--- src/rtl/alu_station.sv ---
// alu_station: single-entry ALU reservation station with broadcast snoop and registered writeback.
// Optional feature macro ALU_SELF_FWD_EN: own wb_* output becomes a lowest-priority snoop source.
module alu_station #(
  parameter int unsigned XLEN         = 32,
  parameter int unsigned REG_W        = 5,
  parameter int unsigned TAG_W        = 3,
  parameter int unsigned OP_W         = 4,
  parameter int unsigned UNLOCKED_TAG = 0
) (
  input  logic             clk,
  input  logic             rst,
  input  logic             rdy,
  input  logic             en_in,
  input  logic [XLEN-1:0]  pc_in,
  input  logic [OP_W-1:0]  op_in,
  input  logic [TAG_W-1:0] tagx_in,
  input  logic [TAG_W-1:0] tagy_in,
  input  logic [TAG_W-1:0] tagw_in,
  input  logic [XLEN-1:0]  datax_in,
  input  logic [XLEN-1:0]  datay_in,
  input  logic [REG_W-1:0] addrx_in,
  input  logic [REG_W-1:0] addry_in,
  input  logic [REG_W-1:0] addrw_in,
  input  logic             en_mw0,
  input  logic             en_mw1,
  input  logic             en_mw2,
  input  logic [REG_W-1:0] waddr0,
  input  logic [REG_W-1:0] waddr1,
  input  logic [REG_W-1:0] waddr2,
  input  logic [XLEN-1:0]  wdata0,
  input  logic [XLEN-1:0]  wdata1,
  input  logic [XLEN-1:0]  wdata2,
  output logic             busy_out,
  output logic [TAG_W-1:0] tagx_out,
  output logic [TAG_W-1:0] tagy_out,
  output logic [TAG_W-1:0] tagw_out,
  output logic             wb_en_out,
  output logic [REG_W-1:0] wb_addr_out,
  output logic [XLEN-1:0]  wb_data_out
);

  localparam logic [TAG_W-1:0] L_UNL = TAG_W'(UNLOCKED_TAG);

  typedef enum logic {S_EMPTY, S_WAIT} state_t;

  state_t           r_state;
  logic [OP_W-1:0]  r_op;
  logic [XLEN-1:0]  r_pc, r_datax, r_datay;
  logic [TAG_W-1:0] r_tagx, r_tagy, r_tagw;
  logic [REG_W-1:0] r_addrx, r_addry, r_addrw;
  logic             r_wb_en;
  logic [REG_W-1:0] r_wb_addr;
  logic [XLEN-1:0]  r_wb_data;

  logic             w_fire;
  logic [XLEN-1:0]  w_result;
  logic [4:0]       w_shamt;
  logic [TAG_W-1:0] w_bx_tag, w_by_tag, w_bw_tag, w_nx_tag, w_ny_tag, w_nw_tag;
  logic [XLEN-1:0]  w_bx_data, w_by_data, w_nx_data, w_ny_data;
  logic [REG_W-1:0] w_bx_addr, w_by_addr, w_bw_addr;

  function automatic logic src_hit(input logic [REG_W-1:0] a);
    logic h;
    h = (en_mw0 && waddr0 == a) || (en_mw1 && waddr1 == a) || (en_mw2 && waddr2 == a);
`ifdef ALU_SELF_FWD_EN
    h = h || (r_wb_en && r_wb_addr == a);
`endif
    return h && (a != '0);
  endfunction

  // Priority chain: mw0 > mw1 > mw2 (> own writeback when self-forwarding).
  function automatic logic [XLEN-1:0] src_data(input logic [REG_W-1:0] a);
    logic [XLEN-1:0] d;
    d = '0;
    if (en_mw0 && waddr0 == a)      d = wdata0;
    else if (en_mw1 && waddr1 == a) d = wdata1;
    else if (en_mw2 && waddr2 == a) d = wdata2;
`ifdef ALU_SELF_FWD_EN
    else if (r_wb_en && r_wb_addr == a) d = r_wb_data;
`endif
    return d;
  endfunction

  assign w_fire = (r_state == S_WAIT) && (r_tagx == L_UNL) && (r_tagy == L_UNL) && (r_tagw == L_UNL);

  // Accept snoops the incoming operands; otherwise the held entry is snooped.
  always_comb begin
    w_bx_tag  = en_in ? tagx_in  : r_tagx;
    w_by_tag  = en_in ? tagy_in  : r_tagy;
    w_bw_tag  = en_in ? tagw_in  : r_tagw;
    w_bx_data = en_in ? datax_in : r_datax;
    w_by_data = en_in ? datay_in : r_datay;
    w_bx_addr = en_in ? addrx_in : r_addrx;
    w_by_addr = en_in ? addry_in : r_addry;
    w_bw_addr = en_in ? addrw_in : r_addrw;
    w_nx_tag  = w_bx_tag;
    w_ny_tag  = w_by_tag;
    w_nw_tag  = w_bw_tag;
    w_nx_data = w_bx_data;
    w_ny_data = w_by_data;
    if (w_bx_tag != L_UNL && src_hit(w_bx_addr)) begin
      w_nx_tag  = L_UNL;
      w_nx_data = src_data(w_bx_addr);
    end
    if (w_by_tag != L_UNL && src_hit(w_by_addr)) begin
      w_ny_tag  = L_UNL;
      w_ny_data = src_data(w_by_addr);
    end
    if (w_bw_tag != L_UNL && src_hit(w_bw_addr)) w_nw_tag = L_UNL;
  end

  assign w_shamt = r_datay[4:0];

  always_comb begin
    w_result = '0;
    case (32'(r_op))
      0:  w_result = r_datax + r_datay;
      1:  w_result = r_datax - r_datay;
      2:  w_result = r_datax << w_shamt;
      3:  w_result = {{(XLEN-1){1'b0}}, ($signed(r_datax) < $signed(r_datay))};
      4:  w_result = {{(XLEN-1){1'b0}}, (r_datax < r_datay)};
      5:  w_result = r_datax ^ r_datay;
      6:  w_result = r_datax >> w_shamt;
      7:  w_result = $signed(r_datax) >>> w_shamt;
      8:  w_result = r_datax | r_datay;
      9:  w_result = r_datax & r_datay;
      10: w_result = r_datay;
      11: w_result = r_pc + r_datay;
      12: w_result = r_pc + XLEN'(4);
      default: w_result = '0;
    endcase
  end

  always_ff @(posedge clk or negedge rst) begin
    if (!rst) begin
      r_state   <= S_EMPTY;
      r_op      <= '0;
      r_pc      <= '0;
      r_datax   <= '0;
      r_datay   <= '0;
      r_tagx    <= L_UNL;
      r_tagy    <= L_UNL;
      r_tagw    <= L_UNL;
      r_addrx   <= '0;
      r_addry   <= '0;
      r_addrw   <= '0;
      r_wb_en   <= 1'b0;
      r_wb_addr <= '0;
      r_wb_data <= '0;
    end else if (rdy) begin
      r_wb_en <= w_fire && (r_addrw != '0);
      if (w_fire) begin
        r_wb_addr <= r_addrw;
        r_wb_data <= w_result;
      end
      if (en_in) begin
        r_op    <= op_in;
        r_pc    <= pc_in;
        r_addrx <= addrx_in;
        r_addry <= addry_in;
        r_addrw <= addrw_in;
      end
      if (en_in || r_state == S_WAIT) begin
        r_tagx  <= w_nx_tag;
        r_tagy  <= w_ny_tag;
        r_tagw  <= w_nw_tag;
        r_datax <= w_nx_data;
        r_datay <= w_ny_data;
      end
      if (en_in)       r_state <= S_WAIT;
      else if (w_fire) r_state <= S_EMPTY;
    end else begin
      r_wb_en <= 1'b0;
    end
  end

  a_issue_while_waiting: assert property (@(posedge clk) disable iff (!rst)
    (rdy && en_in && r_state == S_WAIT) |-> w_fire);

  assign busy_out    = (r_state == S_WAIT);
  assign tagx_out    = r_tagx;
  assign tagy_out    = r_tagy;
  assign tagw_out    = r_tagw;
  assign wb_en_out   = r_wb_en;
  assign wb_addr_out = r_wb_addr;
  assign wb_data_out = r_wb_data;

endmodule

--- config.mk ---
export PLATFORM = ihp-sg13g2
export DESIGN_NAME = alu_station
export DESIGN_NICKNAME = d
export VERILOG_FILES = /design/src/rtl/alu_station.sv
export SDC_FILE = /design/constraint.sdc
export NUM_CORES = 1
export LEC_CHECK = 0
export BUFFER_PORTS_ARGS = -buffer_cell sg13g2_buf_2
export CAP_MARGIN = 20
export CELL_PAD_IN_SITES_DETAIL_PLACEMENT = 0
export CELL_PAD_IN_SITES_GLOBAL_PLACEMENT = 2
export CORE_ASPECT_RATIO = 1.75
export CORE_MARGIN = 20
export CORE_UTILIZATION = 33
export CTS_BUF_LIST = sg13g2_buf_4 sg13g2_buf_8 sg13g2_buf_16
export DETAILED_ROUTE_END_ITERATION = 8
export PLACE_DENSITY = 0.79
export SYNTH_ARGS = -nofsm -noshare
export SYNTH_HDL_FRONTEND = slang
export SYNTH_SLANG_ARGS = --single-unit
--- constraint.sdc ---
create_clock -name clk -period 2.8 [get_ports clk]
set_input_delay 0 -clock clk [delete_from_list [all_inputs] [get_ports clk]]
set_output_delay 0 -clock clk [all_outputs]
set_load 0.02 [all_outputs]
# ---- Word level (Yosys, flattened, before mapping)
# Cells that the tools add are included.
dict set report totals {
  reg_bits 163
  latch_bits 0
  ramBits 0
  mem_bits_ro 0
  inputBits 242
  out_inout_bits 48
  elab_cells 116
  mem_count 0
}
dict set report op_classes {
  n_addsub 4
  n_mul 0
  div_mod_pow 0
  magnitude_cmp 2
  n_eq_ne 21
  shift 3
  mux 23
  n_bitwise 3
  n_reduce_logical 46
}
# op n
set ops {}
lappend ops {{32-bit case mux with 13 select lines} 1}
lappend ops {{32-bit 2-to-1 mux} 10}
lappend ops {{32-bit adder} 2}
lappend ops {{32-bit < comparator} 2}
lappend ops {{5-bit equality test} 9}
lappend ops {{32-bit by 3-bit adder with 32-bit output, second input constant} 1}
lappend ops {{32-bit AND} 1}
lappend ops {{32-bit bitwise OR} 1}
lappend ops {{32-bit by 5-bit left shift with 32-bit output} 1}
lappend ops {{32-bit by 5-bit right shift with 32-bit output} 1}
lappend ops {{32-bit by 5-bit >>> shifter with 32-bit output} 1}
lappend ops {{32-bit subtractor} 1}
lappend ops {{32-bit bitwise XOR} 1}
lappend ops {{4-bit equality test, second input constant} 5}
lappend ops {{5-bit nonzero test} 4}
lappend ops {{1-bit logical AND} 19}
lappend ops {{3-bit 2-to-1 mux} 6}
lappend ops {{4-bit by 3-bit equality test with 1-bit output, second input constant} 4}
lappend ops {{5-bit 2-to-1 mux} 3}
lappend ops {{3-bit logical NOT} 3}
lappend ops {{3-bit nonzero test} 3}
lappend ops {{4-bit by 2-bit equality test with 1-bit output, second input constant} 2}
lappend ops {{2-bit AND reduction} 4}
lappend ops {{1-bit logical OR} 7}
lappend ops {{other kinds (5)} 10}

# ---- Depth between registers and ports, before layout
# Gate-level depths: netlist (run 1).
dict set report depth {
  depth_word 9
  mapped_depth 23
}

# ---- Worst setup path after synthesis (run 1)
# OpenSTA, ideal clock, no wires.
dict set report synth_timing {
  path_kind {register to register}
  from {reg r_pc[2]}
  to {reg r_wb_data[30], in the netlist wb_data_out[30]}
  setup_ns 0.126
  t_arrival_ns 2.700
  required_time_ns 2.674
  slack_ns -0.026
  path_stages_with_launch 24
  path_buffers 8
  synth_period_minus_slack_ns 2.826
  path_cell_list {dfrbpq_1 -> buf_4 -> and4_1 -> and2_1 -> buf_1 -> and3_1 -> and2_1 -> buf_2 -> and3_1 -> buf_1 -> and4_1 -> buf_2 -> and4_1 -> buf_1 -> and4_1 -> buf_2 -> and4_1 -> and2_1 -> buf_1 -> nand3_1 -> xnor2_1 -> a221oi_1 -> a21o_1 -> nand3_1}
}
dict set report synth_between {
  elab_chain_cells 2
}
# element line
set synth_rtl {}
lappend synth_rtl {{start, declared} 48} ;# logic [XLEN-1:0] r_pc, r_datax, r_datay;
lappend synth_rtl {{start signal, assigned} 158} ;# r_pc <= pc_in;
lappend synth_rtl {{32-bit by 3-bit adder with 32-bit output / 32-bit adder (equally long branches)} {129, 128}}
lappend synth_rtl {{32-bit case mux with 13 select lines *} 116} ;# case (32'(r_op))
lappend synth_rtl {{end signal, assigned} 154} ;# r_wb_data <= w_result;
lappend synth_rtl {{end, declared} 53} ;# logic [XLEN-1:0] r_wb_data;
# Mark *: on every way between the ends. The rest lies on a longest branch, timed or not.
# A chain may end at the register's enable or synchronous reset.

# ---- Worst setup path after layout (run 1)
dict set report layout_timing {
  from {reg r_op[1]}
  to {reg r_wb_data[23], in the netlist wb_data_out[23]}
}
dict set report layout_between {
  elab_chain_cells 2
}
# element line
set layout_rtl {}
lappend layout_rtl {{start, declared} 47} ;# logic [OP_W-1:0] r_op;
lappend layout_rtl {{start signal, assigned} 157} ;# r_op <= op_in;
lappend layout_rtl {{4-bit equality test (tied with other cells)} 116}
lappend layout_rtl {{32-bit case mux with 13 select lines *} 116}
# Marked as above.

==> metrics, run 1 <==
# clock sinks 163; Final min period 3020 ps; Synth Warn # 1; Power Density 384 mW/mm2; Seq/Total Area, Yosys 0.235; Post-route DRC 0; Remaining Overflow, GRT 0; share of cells above drive strength 1 0.131; P_leak 3900 nW; crit path DAT 3200 ps; worst slew pin tran 601 ps; # setup viols final 13; failing checks fanout limit, setup timing; GRT Total Usage 0.127; Rows 111; Hold Path Depth 4; Die ar. 0.131 mm2; Combinational Power Share 0.516; WS Path Type flip-flop to flip-flop; Final Power 16.4 mW; Synth area leaders dfrbpq_1 24%, mux2_1 13%, o21ai_1 7.9%, a21oi_1 7.0%, buf_1 6.1%; top post-synthesis cells by count 296 x o21ai_1, 287 x buf_1, 266 x nor2_1; Area after DPL around 0.038 mm2; main flop type after synthesis dfrbpq_1; CP Max Fanout 8; P_int 9.90 mW; Switching Share 0.395; die width 283 um; Initial Utilization 0.335; Synthesized Nets 2966; most frequent cell after synthesis o21ai_1; vias in the first global route ~23000; final worst-path cycle share 1.08; Worst R2R Path Depth 24; core area around 0.10 mm2; initial DRC count 2456; Detail Route Metal3 WL 49500 um; Pre-antenna DRT Iters 5; Max-Cap Viols 0; final count of hold timing violations 0; Detailed Route WL 130000 um; Buffers on Ports 289; total CTS buffers between 40 and 50; later-pin clock latency in the skew report 310 ps; root buffer cell buf_16; Metal4 wire len about 20000 um; largest net degree at the start of global routing 17; first-pass GRT wire length 183000 um; Synth Cell Area 0.0340 mm2; Detailed Place HPWL 111000 um; Sequential Power Share 0.267; vias per inst around 7; CTS tree done; fmax 331 MHz; final worst-path setup slack -221 ps; GP Congestion 0.733; Post-Synthesis Cells 2724; Clock power frac 0.217; Slew HR 0.760; total I/O pin count 290; Yosys cell types 37; Final Skew 16.5 ps; RSZ-0062 raised after global routing true; # Taps 0; crit path capture type flip-flop; WL Metal2 59900 um; CTS max path bufs 3; Switch Pwr roughly 6.5 mW; post-synth top area share 0.235; H-tree depth 5; via count 24000; status finished with violations; Max Slew Vio Count 0; final instance area 0.0426 mm2; Startpoint Class flip-flop; Die Y approximately 460 um; flops & latches, synth 163; Antenna Nets Post-Route 0; CP required 2980 ps; Worst-path clk slew 20 ps; Hold Crit Class primary input to flip-flop; Antenna Cells 0; area grow syn2layout 25.5%; Peak VDD IR between 8 and 9 mV; max-fanout violation count 1; Yosys top cell by area dfrbpq_1; initial antenna violation count 0; WL/cell 37.9 um; fin nets 3666; syn_area_per_cell 12.5 um2
[path summary, 6_finish.rpt]
check / slack, ps / end / startpoint
hold / removal: 60 / r_datay[18]$_DFFE_PN0P_ / datay_in[18]
setup reg to reg: -220 / wb_data_out[23]$_DFFE_PN0P_ / r_op[1]$_DFFE_PN0P_
max in group asynchronous: 1530 / wb_data_out[6]$_DFFE_PN0P_ / rst
setup / recovery: -220 / wb_data_out[23]$_DFFE_PN0P_ / r_op[1]$_DFFE_PN0P_
min in group asynchronous: 350 / wb_en_out$_DFF_PN0_ / rst
hold reg to reg: 280 / wb_data_out[27]$_DFFE_PN0P_ / wb_data_out[27]$_DFFE_PN0P_
[routing by layer]
metal | part of all wire | vias to the layer above | global-route usage
Metal2 | 0.46 | 11300 | 0.308
Metal3 | 0.38 | 1601 | 0.170
Metal4 | 0.15 | 84 | 0.0472
Metal1 | - | 11000 | -
Metal5 | 0.0036 | - | 0.000677
[final cells by class]
type / instances / area [um2]
fill: 6609 / 58900
inverter: 104 / 568
multi-input combinational: 2098 / 22500
timing repair buffer: 1008 / 9320
clock buffer: 49 / 2220
clock inverter: 3 / 16.3
sequential: 163 / 7990
[stage by stage]
| step | TNS [ps] | util | hold slack [ps] | setup slack [ps] | instances |
|---|---|---|---|---|---|
| final | -1890 | 0.420 | 61.9 | -221 | 3425 |
| after detailed placement | -943 | 0.371 | 195 | -195 | 3185 |
| after CTS | -606 | 0.417 | 3.19 | -130 | 3407 |
| after global routing | -4700 | 0.420 | 17.0 | -412 | 3425 |
| after floorplan | 0 | - | 97.0 | 1.17 | 2724 |
| after global placement | -672 | 0.371 | 189 | -176 | 3185 |
[state kept, by name, indices dropped and copies added (netlist names)]
name / count
busy_out: 1
r_op: 4
wb_addr_out: 5
r_addry: 5
r_datax: 32
wb_en_out: 1
r_addrw: 5
wb_data_out: 32
r_pc: 32
tagw_out: 3
tagx_out: 3
r_addrx: 5
r_datay: 32
tagy_out: 3
[cell usage in the layout, fill, tap and decap left out, types with 7 or more instances in the layout]
cell	n
a21o_1	17
nand3b_1	8
buf_1	521
buf_16	49
nand3_1	58
o21ai_1	296
nor2_1	265
dlygate4sd3_1	128
nand4_1	22
and2_1	45
xor2_1	62
mux2_1	242
nand2_1	222
nor4_1	22
nor3_1	122
or3_1	7
and3_1	22
a21oi_1	255
nor2b_1	63
inv_1	106
a22oi_1	64
nand2b_1	32
dfrbpq_1	158
a21oi_2	9
or2_1	16
a221oi_1	108
buf_8	11
xnor2_1	95
buf_2	343
and4_1	16
[cell families after synthesis]
family,synth area share
AO/OA/AOI/OAI,0.223
flip-flops,0.235
multiplexers,0.130
AND/OR/NAND/NOR,0.238
buffers and inverters,0.106
XOR/XNOR,0.0671
[critical path: stages (launching register included)]
cell      delay [ps]
dfrbpq_1         210
nand2_2          170
buf_2            140
o21ai_1          130
and2_1           130
nor2b_1          100
o21ai_1          170
buf_1            120
nor4_2           170
buf_2            120
o21ai_1           80
buf_1             80
nand4_1           50
buf_4            120
buf_2             80
a221oi_1          70
buf_2            110
buf_1             80
nor3_2           160
buf_1            120
a21oi_2           90
buf_1             90
xor2_1           100
a221oi_1         160
a22oi_1           70
[power groups by stage]
stage / combinational [mW] / clock (mW) / sequential (mW)
after floorplan: 5.20 / 0 / 4.21
after global placement: 7.75 / 0 / 4.36
after detailed placement: 7.82 / 0 / 4.37
after CTS: 8.10 / 3.58 / 4.36
after global routing: 9.05 / 3.70 / 4.43
final: 8.45 / 3.55 / 4.36
[timing repair]
action,in CTS,in global routing
setup endpoints to repair,10,25
gates cloned,0,0
hold endpoints to repair,118,7
setup buffers,50,19
resized for setup,11,31
pin swaps,30,40
hold buffers,121,7
Note: power is estimated with default switching activity, not from simulation.
==> run 2, diff against run 1 <==
CORE_MARGIN = not set   (was 20)
REMOVE_ABC_BUFFERS = 1   (was not set)
SLEW_MARGIN = 10   (was not set)
==> run 2 against run 1 <==
Compared with the run above:
- the run still ends with fanout limit, setup timing unresolved
- final cell count is 1.0% higher
- sequential cell count did not move
- final area rose by 1.8%
- register-to-register slack gained 130 ps
- non-clock buffer count increased by 35
- sequential power decreased by 0.9%
- combinational power down 2%
- die area down 2.8%
- first-iteration DRC count shrank 18%
- largest cell class unchanged
- via count down 0.86%
==> metrics, run 2 (synthesis gave the netlist of run 1 again) <==
status finished with violations; failing checks fanout limit, setup timing; total CTS buffers 49 (unchanged); largest net degree at the start of global routing 17 (unchanged); Worst setup startpoint r_op[2]$_DFFE_PN0P_; Hold Crit Class primary input to flip-flop; first-pass GRT wire length 178000 um (-2.6%); initial antenna violation count 0 (unchanged); Pre-antenna DRT Iters 5 (unchanged); Power Density 373 mW/mm2 (-2.9%); commonest cells after routing, fill and taps aside 512 x buf_1, 336 x buf_2, 296 x o21ai_1; Antenna Cells 0 (unchanged); root buffer cell buf_16; Remaining Overflow, GRT 0 (unchanged); Max-Cap Viols 0 (unchanged); fmax 345 MHz (+4.4%); crit path capture type flip-flop; GP Congestion 0.606 (-17%); Max Slew Vio Count 0 (unchanged); pre-CTS WS -189 ps (+6.11 ps); # Taps 0 (unchanged); CP max stage cell nor4_2; CP required 2980 ps (about the same); die width 278 um (-1.8%); Peak VDD IR 8.50 mV (+4.9%); worst slew pin tran 575 ps (-26.2 ps); Fill cells 6526 (-1.3%); CTS tree done; Crit path max-delay family simple AND/OR/NAND/NOR gates; Die Y 459 um (-1.1%); core area 0.102 mm2 (unchanged); Startpoint Class flip-flop; Max stage delay on crit path 250 ps (+40 ps); initial DRC count 2012 (-18%); final count of hold timing violations 0 (unchanged); Layout Cells excl Fill 3460 (+1.0%); H-tree depth 5 (unchanged); Detailed Place HPWL 105000 um (-5.5%); CP endpoint wb_data_out[26]$_DFFE_PN0P_; Detailed Route WL 124000 um (-4.4%); final worst-path setup slack -94.6 ps (+126 ps); reg2reg start r_op[2]$_DFFE_PN0P_; Worst R2R Path Depth 20 (-17%); Hold Path Depth 5 (+1); Slew HR 0.771 (+0.0105); share of cells above drive strength 1 0.132 (+0.00157); WS Path Type flip-flop to flip-flop; max-fanout violation count 1 (unchanged); Reg-to-Reg End wb_data_out[26]$_DFFE_PN0P_; placed cells 3190 (+0.16%); Buffers on Ports 289 (unchanged); Initial Utilization 0.335 (unchanged); area grow syn2layout 27.7%; crit path DAT 3080 ps (-120 ps); Antenna Nets Post-Route 0 (unchanged); final worst-path cycle share 1.03 (-0.0451); Post-route DRC 0 (unchanged); Die ar. 0.127 mm2 (-2.8%); Worst-path clk slew 30 ps (about the same); total I/O pin count 290 (unchanged); vias per inst 6.87 (-1.9%); r2r setup slk -90 ps (+130 ps); Rows 111 (unchanged); # setup viols final 11 (-2); WP buf/inv 6 (-4); P_leak 3870 nW (-0.55%); Final Power 16.2 mW (-1.2%); CP Max Fanout 8 (unchanged); vias in the first global route 22500 (-2.1%); later-pin clock latency in the skew report 310 ps (about the same); Final min period 2890 ps (-126 ps); GRT Total Usage 0.125 (-0.00175); fin nets 3701 (+0.95%); CTS max path bufs 3 (unchanged); RSZ-0062 raised after global routing true; commonest non-fill, non-tap cell in the layout buf_1; Final Skew 19.0 ps (+2.44 ps); Crit. path cell count 20 (-17%); CP Cell Sequence nand2b_2 -> buf_8 -> buf_1 -> o21ai_1 -> nand4_1 -> a21oi_2 -> inv_1 -> nor4_2 -> o21ai_1 -> nand4_1 -> buf_4 -> buf_8 -> a221oi_1 -> buf_1 -> nor3_2 -> a221oi_1 -> nand2b_2 -> mux2_1 -> nand2_2 -> a22oi_1; via count 23800 (-0.86%); WL/cell 35.9 um (-5.4%); # clock sinks 163 (unchanged)
==> run 2: cell types whose count changed in the layout (fill, tap and decap cells not counted), sizes merged <==
cell	change
dlygate4sd3	+44
buf	-9
==> run 2: layout make-up <==
class	instances	area [um2]	area share
Timing Repair Buffer	1043	10000	0.231
Multi-Input combinational cell	2098	22600	0.520
Clock buffer	49	2220	0.0513
Sequential cell	163	7990	0.184
Inverter	104	568	0.0131
Clock inverter	3	16.3	0.000377
==> run 2: power breakdown <==
group | internal, mW | switching [mW]
clock | 2.54 | 0.999
combinational | 3.50 | 4.81
sequential | 3.93 | 0.392
total | 9.96 | 6.20
==> run 2: worst min-delay path by stage <==
stage / startpoint / end / slack (ps)
5_1_grt: wdata0[14] / r_datay[14]$_DFFE_PN0P_ / 30
3_5_place_dp: tagy_in[0] / tagy_out[0]$_DFFE_PN0P_ / 190
6_report: wdata2[16] / r_datax[16]$_DFFE_PN0P_ / 70
4_1_cts: wdata2[30] / r_datax[30]$_DFFE_PN0P_ / 0.3
2_1_floorplan: rst / busy_out$_DFFE_PN0P_ / 100
3_3_place_gp: tagy_in[0] / tagy_out[0]$_DFFE_PN0P_ / 190
==> run 2: what timing repair did <==
item | 4_1_cts | 5_1_grt
endpoints found under the setup margin | 12 | 41
pin swaps | 17 | 52
resized for setup | 12 | 52
hold buffers | 172 | 0
hold endpoints to repair | 124 | 0
setup buffers | 27 | 28
==> run 2: routing by layer <==
layer	vias up	track usage	wire length [um]
Metal3	1495	0.175	48800
Metal4	46	0.0204	13600
Metal5	-	0.00160	502
Metal2	11200	0.319	61200
Metal1	11100	-	-
==> run 2: worst register-to-register path: stages (launching register included) <==
cell and delay, ps:
dfrbpq_2 180, nand2b_2 150, buf_8 110, buf_1 90, o21ai_1 200, nand4_1 210, a21oi_2 150, inv_1 60
nor4_2 250, o21ai_1 130, nand4_1 80, buf_4 120, buf_8 80, a221oi_1 90, buf_1 110, nor3_2 180
a221oi_1 130, nand2b_2 160, mux2_1 160, nand2_2 50, a22oi_1 70
==> run 2: metrics by stage <==
step | setup TNS [ps] | hold slack [ps] | area (um2) | utilization
after CTS | -16.6 | 0.335 | 43000 | 0.423
after detailed placement | -1120 | 191 | 37700 | 0.371
after floorplan | -214570 | 97.0 | 30900 | -
after global placement | -427 | 189 | 37700 | 0.371
after global routing | -2890 | 25.5 | 43400 | 0.427
final | -669 | 74.0 | 43400 | 0.427
==> run 3, diff against run 2 <==
CORE_MARGIN = 20   (was not set)
CTS_BUF_LIST = not set   (was sg13g2_buf_4 sg13g2_buf_8 sg13g2_buf_16)
==> run 3 against run 2 <==
Compared with the run above:
- the flow still finishes with violations (fanout limit, setup timing)
- die area rose by 2.9%
- power is 0.18% higher
- combinational power grew 0.6%
- count of clock-buffer cells in the layout did not move
- worst setup slack worse by 11 ps
- critical path type unchanged
- critical endpoint is now wb_data_out[30]$_DFFE_PN0P_
- largest power group unchanged
==> metrics, run 3 (synthesis gave the netlist of run 1 again) <==
Area after DPL 0.0380 mm2 (+0.99%); fin nets 3723 (+0.59%); Initial Utilization 0.335 (unchanged); pre-CTS WS -186 ps (+3.65 ps); vias per inst 6.86 (-0.18%); Antenna Cells 0 (unchanged); reg2reg start r_op[3]$_DFFE_PN0P_; max-fanout violation count 1 (unchanged); Max-Cap Viols 0 (unchanged); Max Slew Vio Count 0 (unchanged); CP Cell Sequence buf_1 -> nand2b_1 -> buf_2 -> buf_2 -> o21ai_1 -> nand4_1 -> or4_1 -> buf_2 -> nand2_2 -> o21ai_1 -> buf_1 -> o21ai_1 -> nand3_1 -> buf_4 -> buf_8 -> a221oi_1 -> or4_1 -> nand2_2 -> a221oi_1 -> buf_2 -> and3_2 -> or3_1 -> nand3_1; Max stage delay on crit path 240 ps (about the same); GP Congestion 0.640 (+5.6%); total I/O pin count 290 (unchanged); WS Path Type flip-flop to flip-flop; commonest non-fill, non-tap cell in the layout buf_1; WP buf/inv 8 (+2); Slew HR 0.722 (-0.0488); fmax 344 MHz (-0.37%); hold_sp wdata2[16]; Hold Crit Class primary input to flip-flop; CP required 2980 ps (about the same); share of cells above drive strength 1 0.133 (+0.000312); Fill cells 6525 (-0.015%); # setup viols final 8 (-3); Final Skew 18.0 ps (-0.952 ps); Crit. path cell count 23 (+15%); commonest cells after routing, fill and taps aside 524 x buf_1, 347 x buf_2, 296 x o21ai_1; # Taps 0 (unchanged); final worst-path cycle share 1.04 (+0.00379); RSZ-0062 raised after global routing true; Buffers on Ports 289 (unchanged); GRT Total Usage 0.122 (-0.00252); final instance area 0.0435 mm2 (+0.27%); Post-route DRC 0 (unchanged); later-pin clock latency in the skew report 310 ps (about the same); status finished with violations; Worst R2R Path Depth 23 (+15%); Detailed Route WL 125000 um (+1.1%); Hold Path Depth 5 (unchanged); Startpoint Class flip-flop; Peak VDD IR 7.60 mV (-11%); Detailed Place HPWL 106000 um (+1.1%); first-pass GRT wire length 180000 um (+1.0%); Crit path top cell by count buf_2; H-tree depth 5 (unchanged); Antenna Nets Post-Route 0 (unchanged); Die ar. 0.131 mm2 (+2.9%); largest net degree at the start of global routing 17 (unchanged); final worst-path setup slack -105 ps (-10.6 ps); total CTS buffers 49 (unchanged); Worst setup startpoint r_op[3]$_DFFE_PN0P_; crit path DAT 3090 ps (about the same); area grow syn2layout 28.0%; crit path capture type flip-flop; Rows 111 (unchanged); die width 283 um (+1.8%); Power Density 372 mW/mm2 (about the same); via count 23900 (+0.46%); Die Y 464 um (+1.1%); CP Max Fanout 5 (-3); initial DRC count 2068 (+2.8%); Worst-path clk slew 20 ps (about the same); WL/cell 36.0 um (+0.46%); Pre-antenna DRT Iters 5 (unchanged); root buffer cell buf_16; worst slew pin tran 698 ps (+122 ps); # clock sinks 163 (unchanged); Hold WS 73.9 ps (-0.0856 ps); Crit path max-delay family simple AND/OR/NAND/NOR gates; initial antenna violation count 0 (unchanged); core area 0.102 mm2 (unchanged); vias in the first global route 22700 (+1.0%); failing checks fanout limit, setup timing; CTS tree done; Final Power 16.2 mW (+0.18%); P_leak 3870 nW (about the same); CP max stage cell or4_1; CTS max path bufs 3 (unchanged); Remaining Overflow, GRT 0 (unchanged); Final min period 2910 ps (+10.6 ps); final count of hold timing violations 0 (unchanged)
run 3: changes by cell type in the layout (fill, tap and decap cells not counted), sizes merged:
cell / before / now
buf: 920 / 944
dlygate4sd3: 172 / 170
run 3: worst reg2reg max path: stages, from the launching register on:
cell	delay, ps
dfrbpq_2	190
buf_1	70
nand2b_1	80
buf_2	110
buf_2	80
o21ai_1	110
nand4_1	130
or4_1	240
buf_2	100
nand2_2	30
o21ai_1	120
buf_1	100
o21ai_1	90
nand3_1	90
buf_4	110
buf_8	80
a221oi_1	200
or4_1	190
nand2_2	70
a221oi_1	150
buf_2	130
and3_2	150
or3_1	80
nand3_1	70
run 3: routing by layer:
layer / global-route usage / wire length [um] / up-vias
Metal5: 0 / 137 / -
Metal4: 0.0171 / 13700 / 21
Metal3: 0.170 / 49200 / 1474
Metal2: 0.320 / 62400 / 11300
Metal1: - / - / 11100
run 3: metrics by stage:
| step | instances | TNS [ps] | util |
|---|---|---|---|
| floorplan | 2365 | -214570 | - |
| global placement | 3241 | -977 | 0.375 |
| detailed placement | 3241 | -1370 | 0.375 |
| CTS | 3475 | -256 | 0.426 |
| global route | 3482 | -2570 | 0.428 |
| finish | 3482 | -374 | 0.428 |
run 3: worst paths after layout:
kind                                                to  slack [ps]
setup / recovery           wb_data_out[30]$_DFFE_PN0P_        -110
hold / removal                 r_datax[16]$_DFFE_PN0P_          70
setup reg to reg           wb_data_out[30]$_DFFE_PN0P_        -110
hold reg to reg            wb_data_out[17]$_DFFE_PN0P_         290
max in group asynchronous      tagx_out[1]$_DFFE_PN0P_        1550
min in group asynchronous  wb_data_out[17]$_DFFE_PN0P_         370
run 3: report_power, final:
group	switching [mW]	internal (mW)
Sequential	0.389	3.93
Clock	0.981	2.54
Combinational	4.85	3.51
Total	6.22	9.98
run 3: final cells by class:
class,count,area (um2),area share
multi-input cells,2098,22500,0.518
clock buffers,49,2220,0.0511
inverters,104,566,0.0130
clock inverters,3,16.3,0.000376
flip-flops and latches,163,7990,0.184
repair buffers,1065,10200,0.234
run 3: timing repair:
item                                    4_1_cts  5_1_grt
setup buffers                                13       10
hold buffers                                170        0
gates resized for setup                      22       34
endpoints found under the hold margin       127        0
endpoints found under the setup margin       11       37
pin swaps                                    18       43
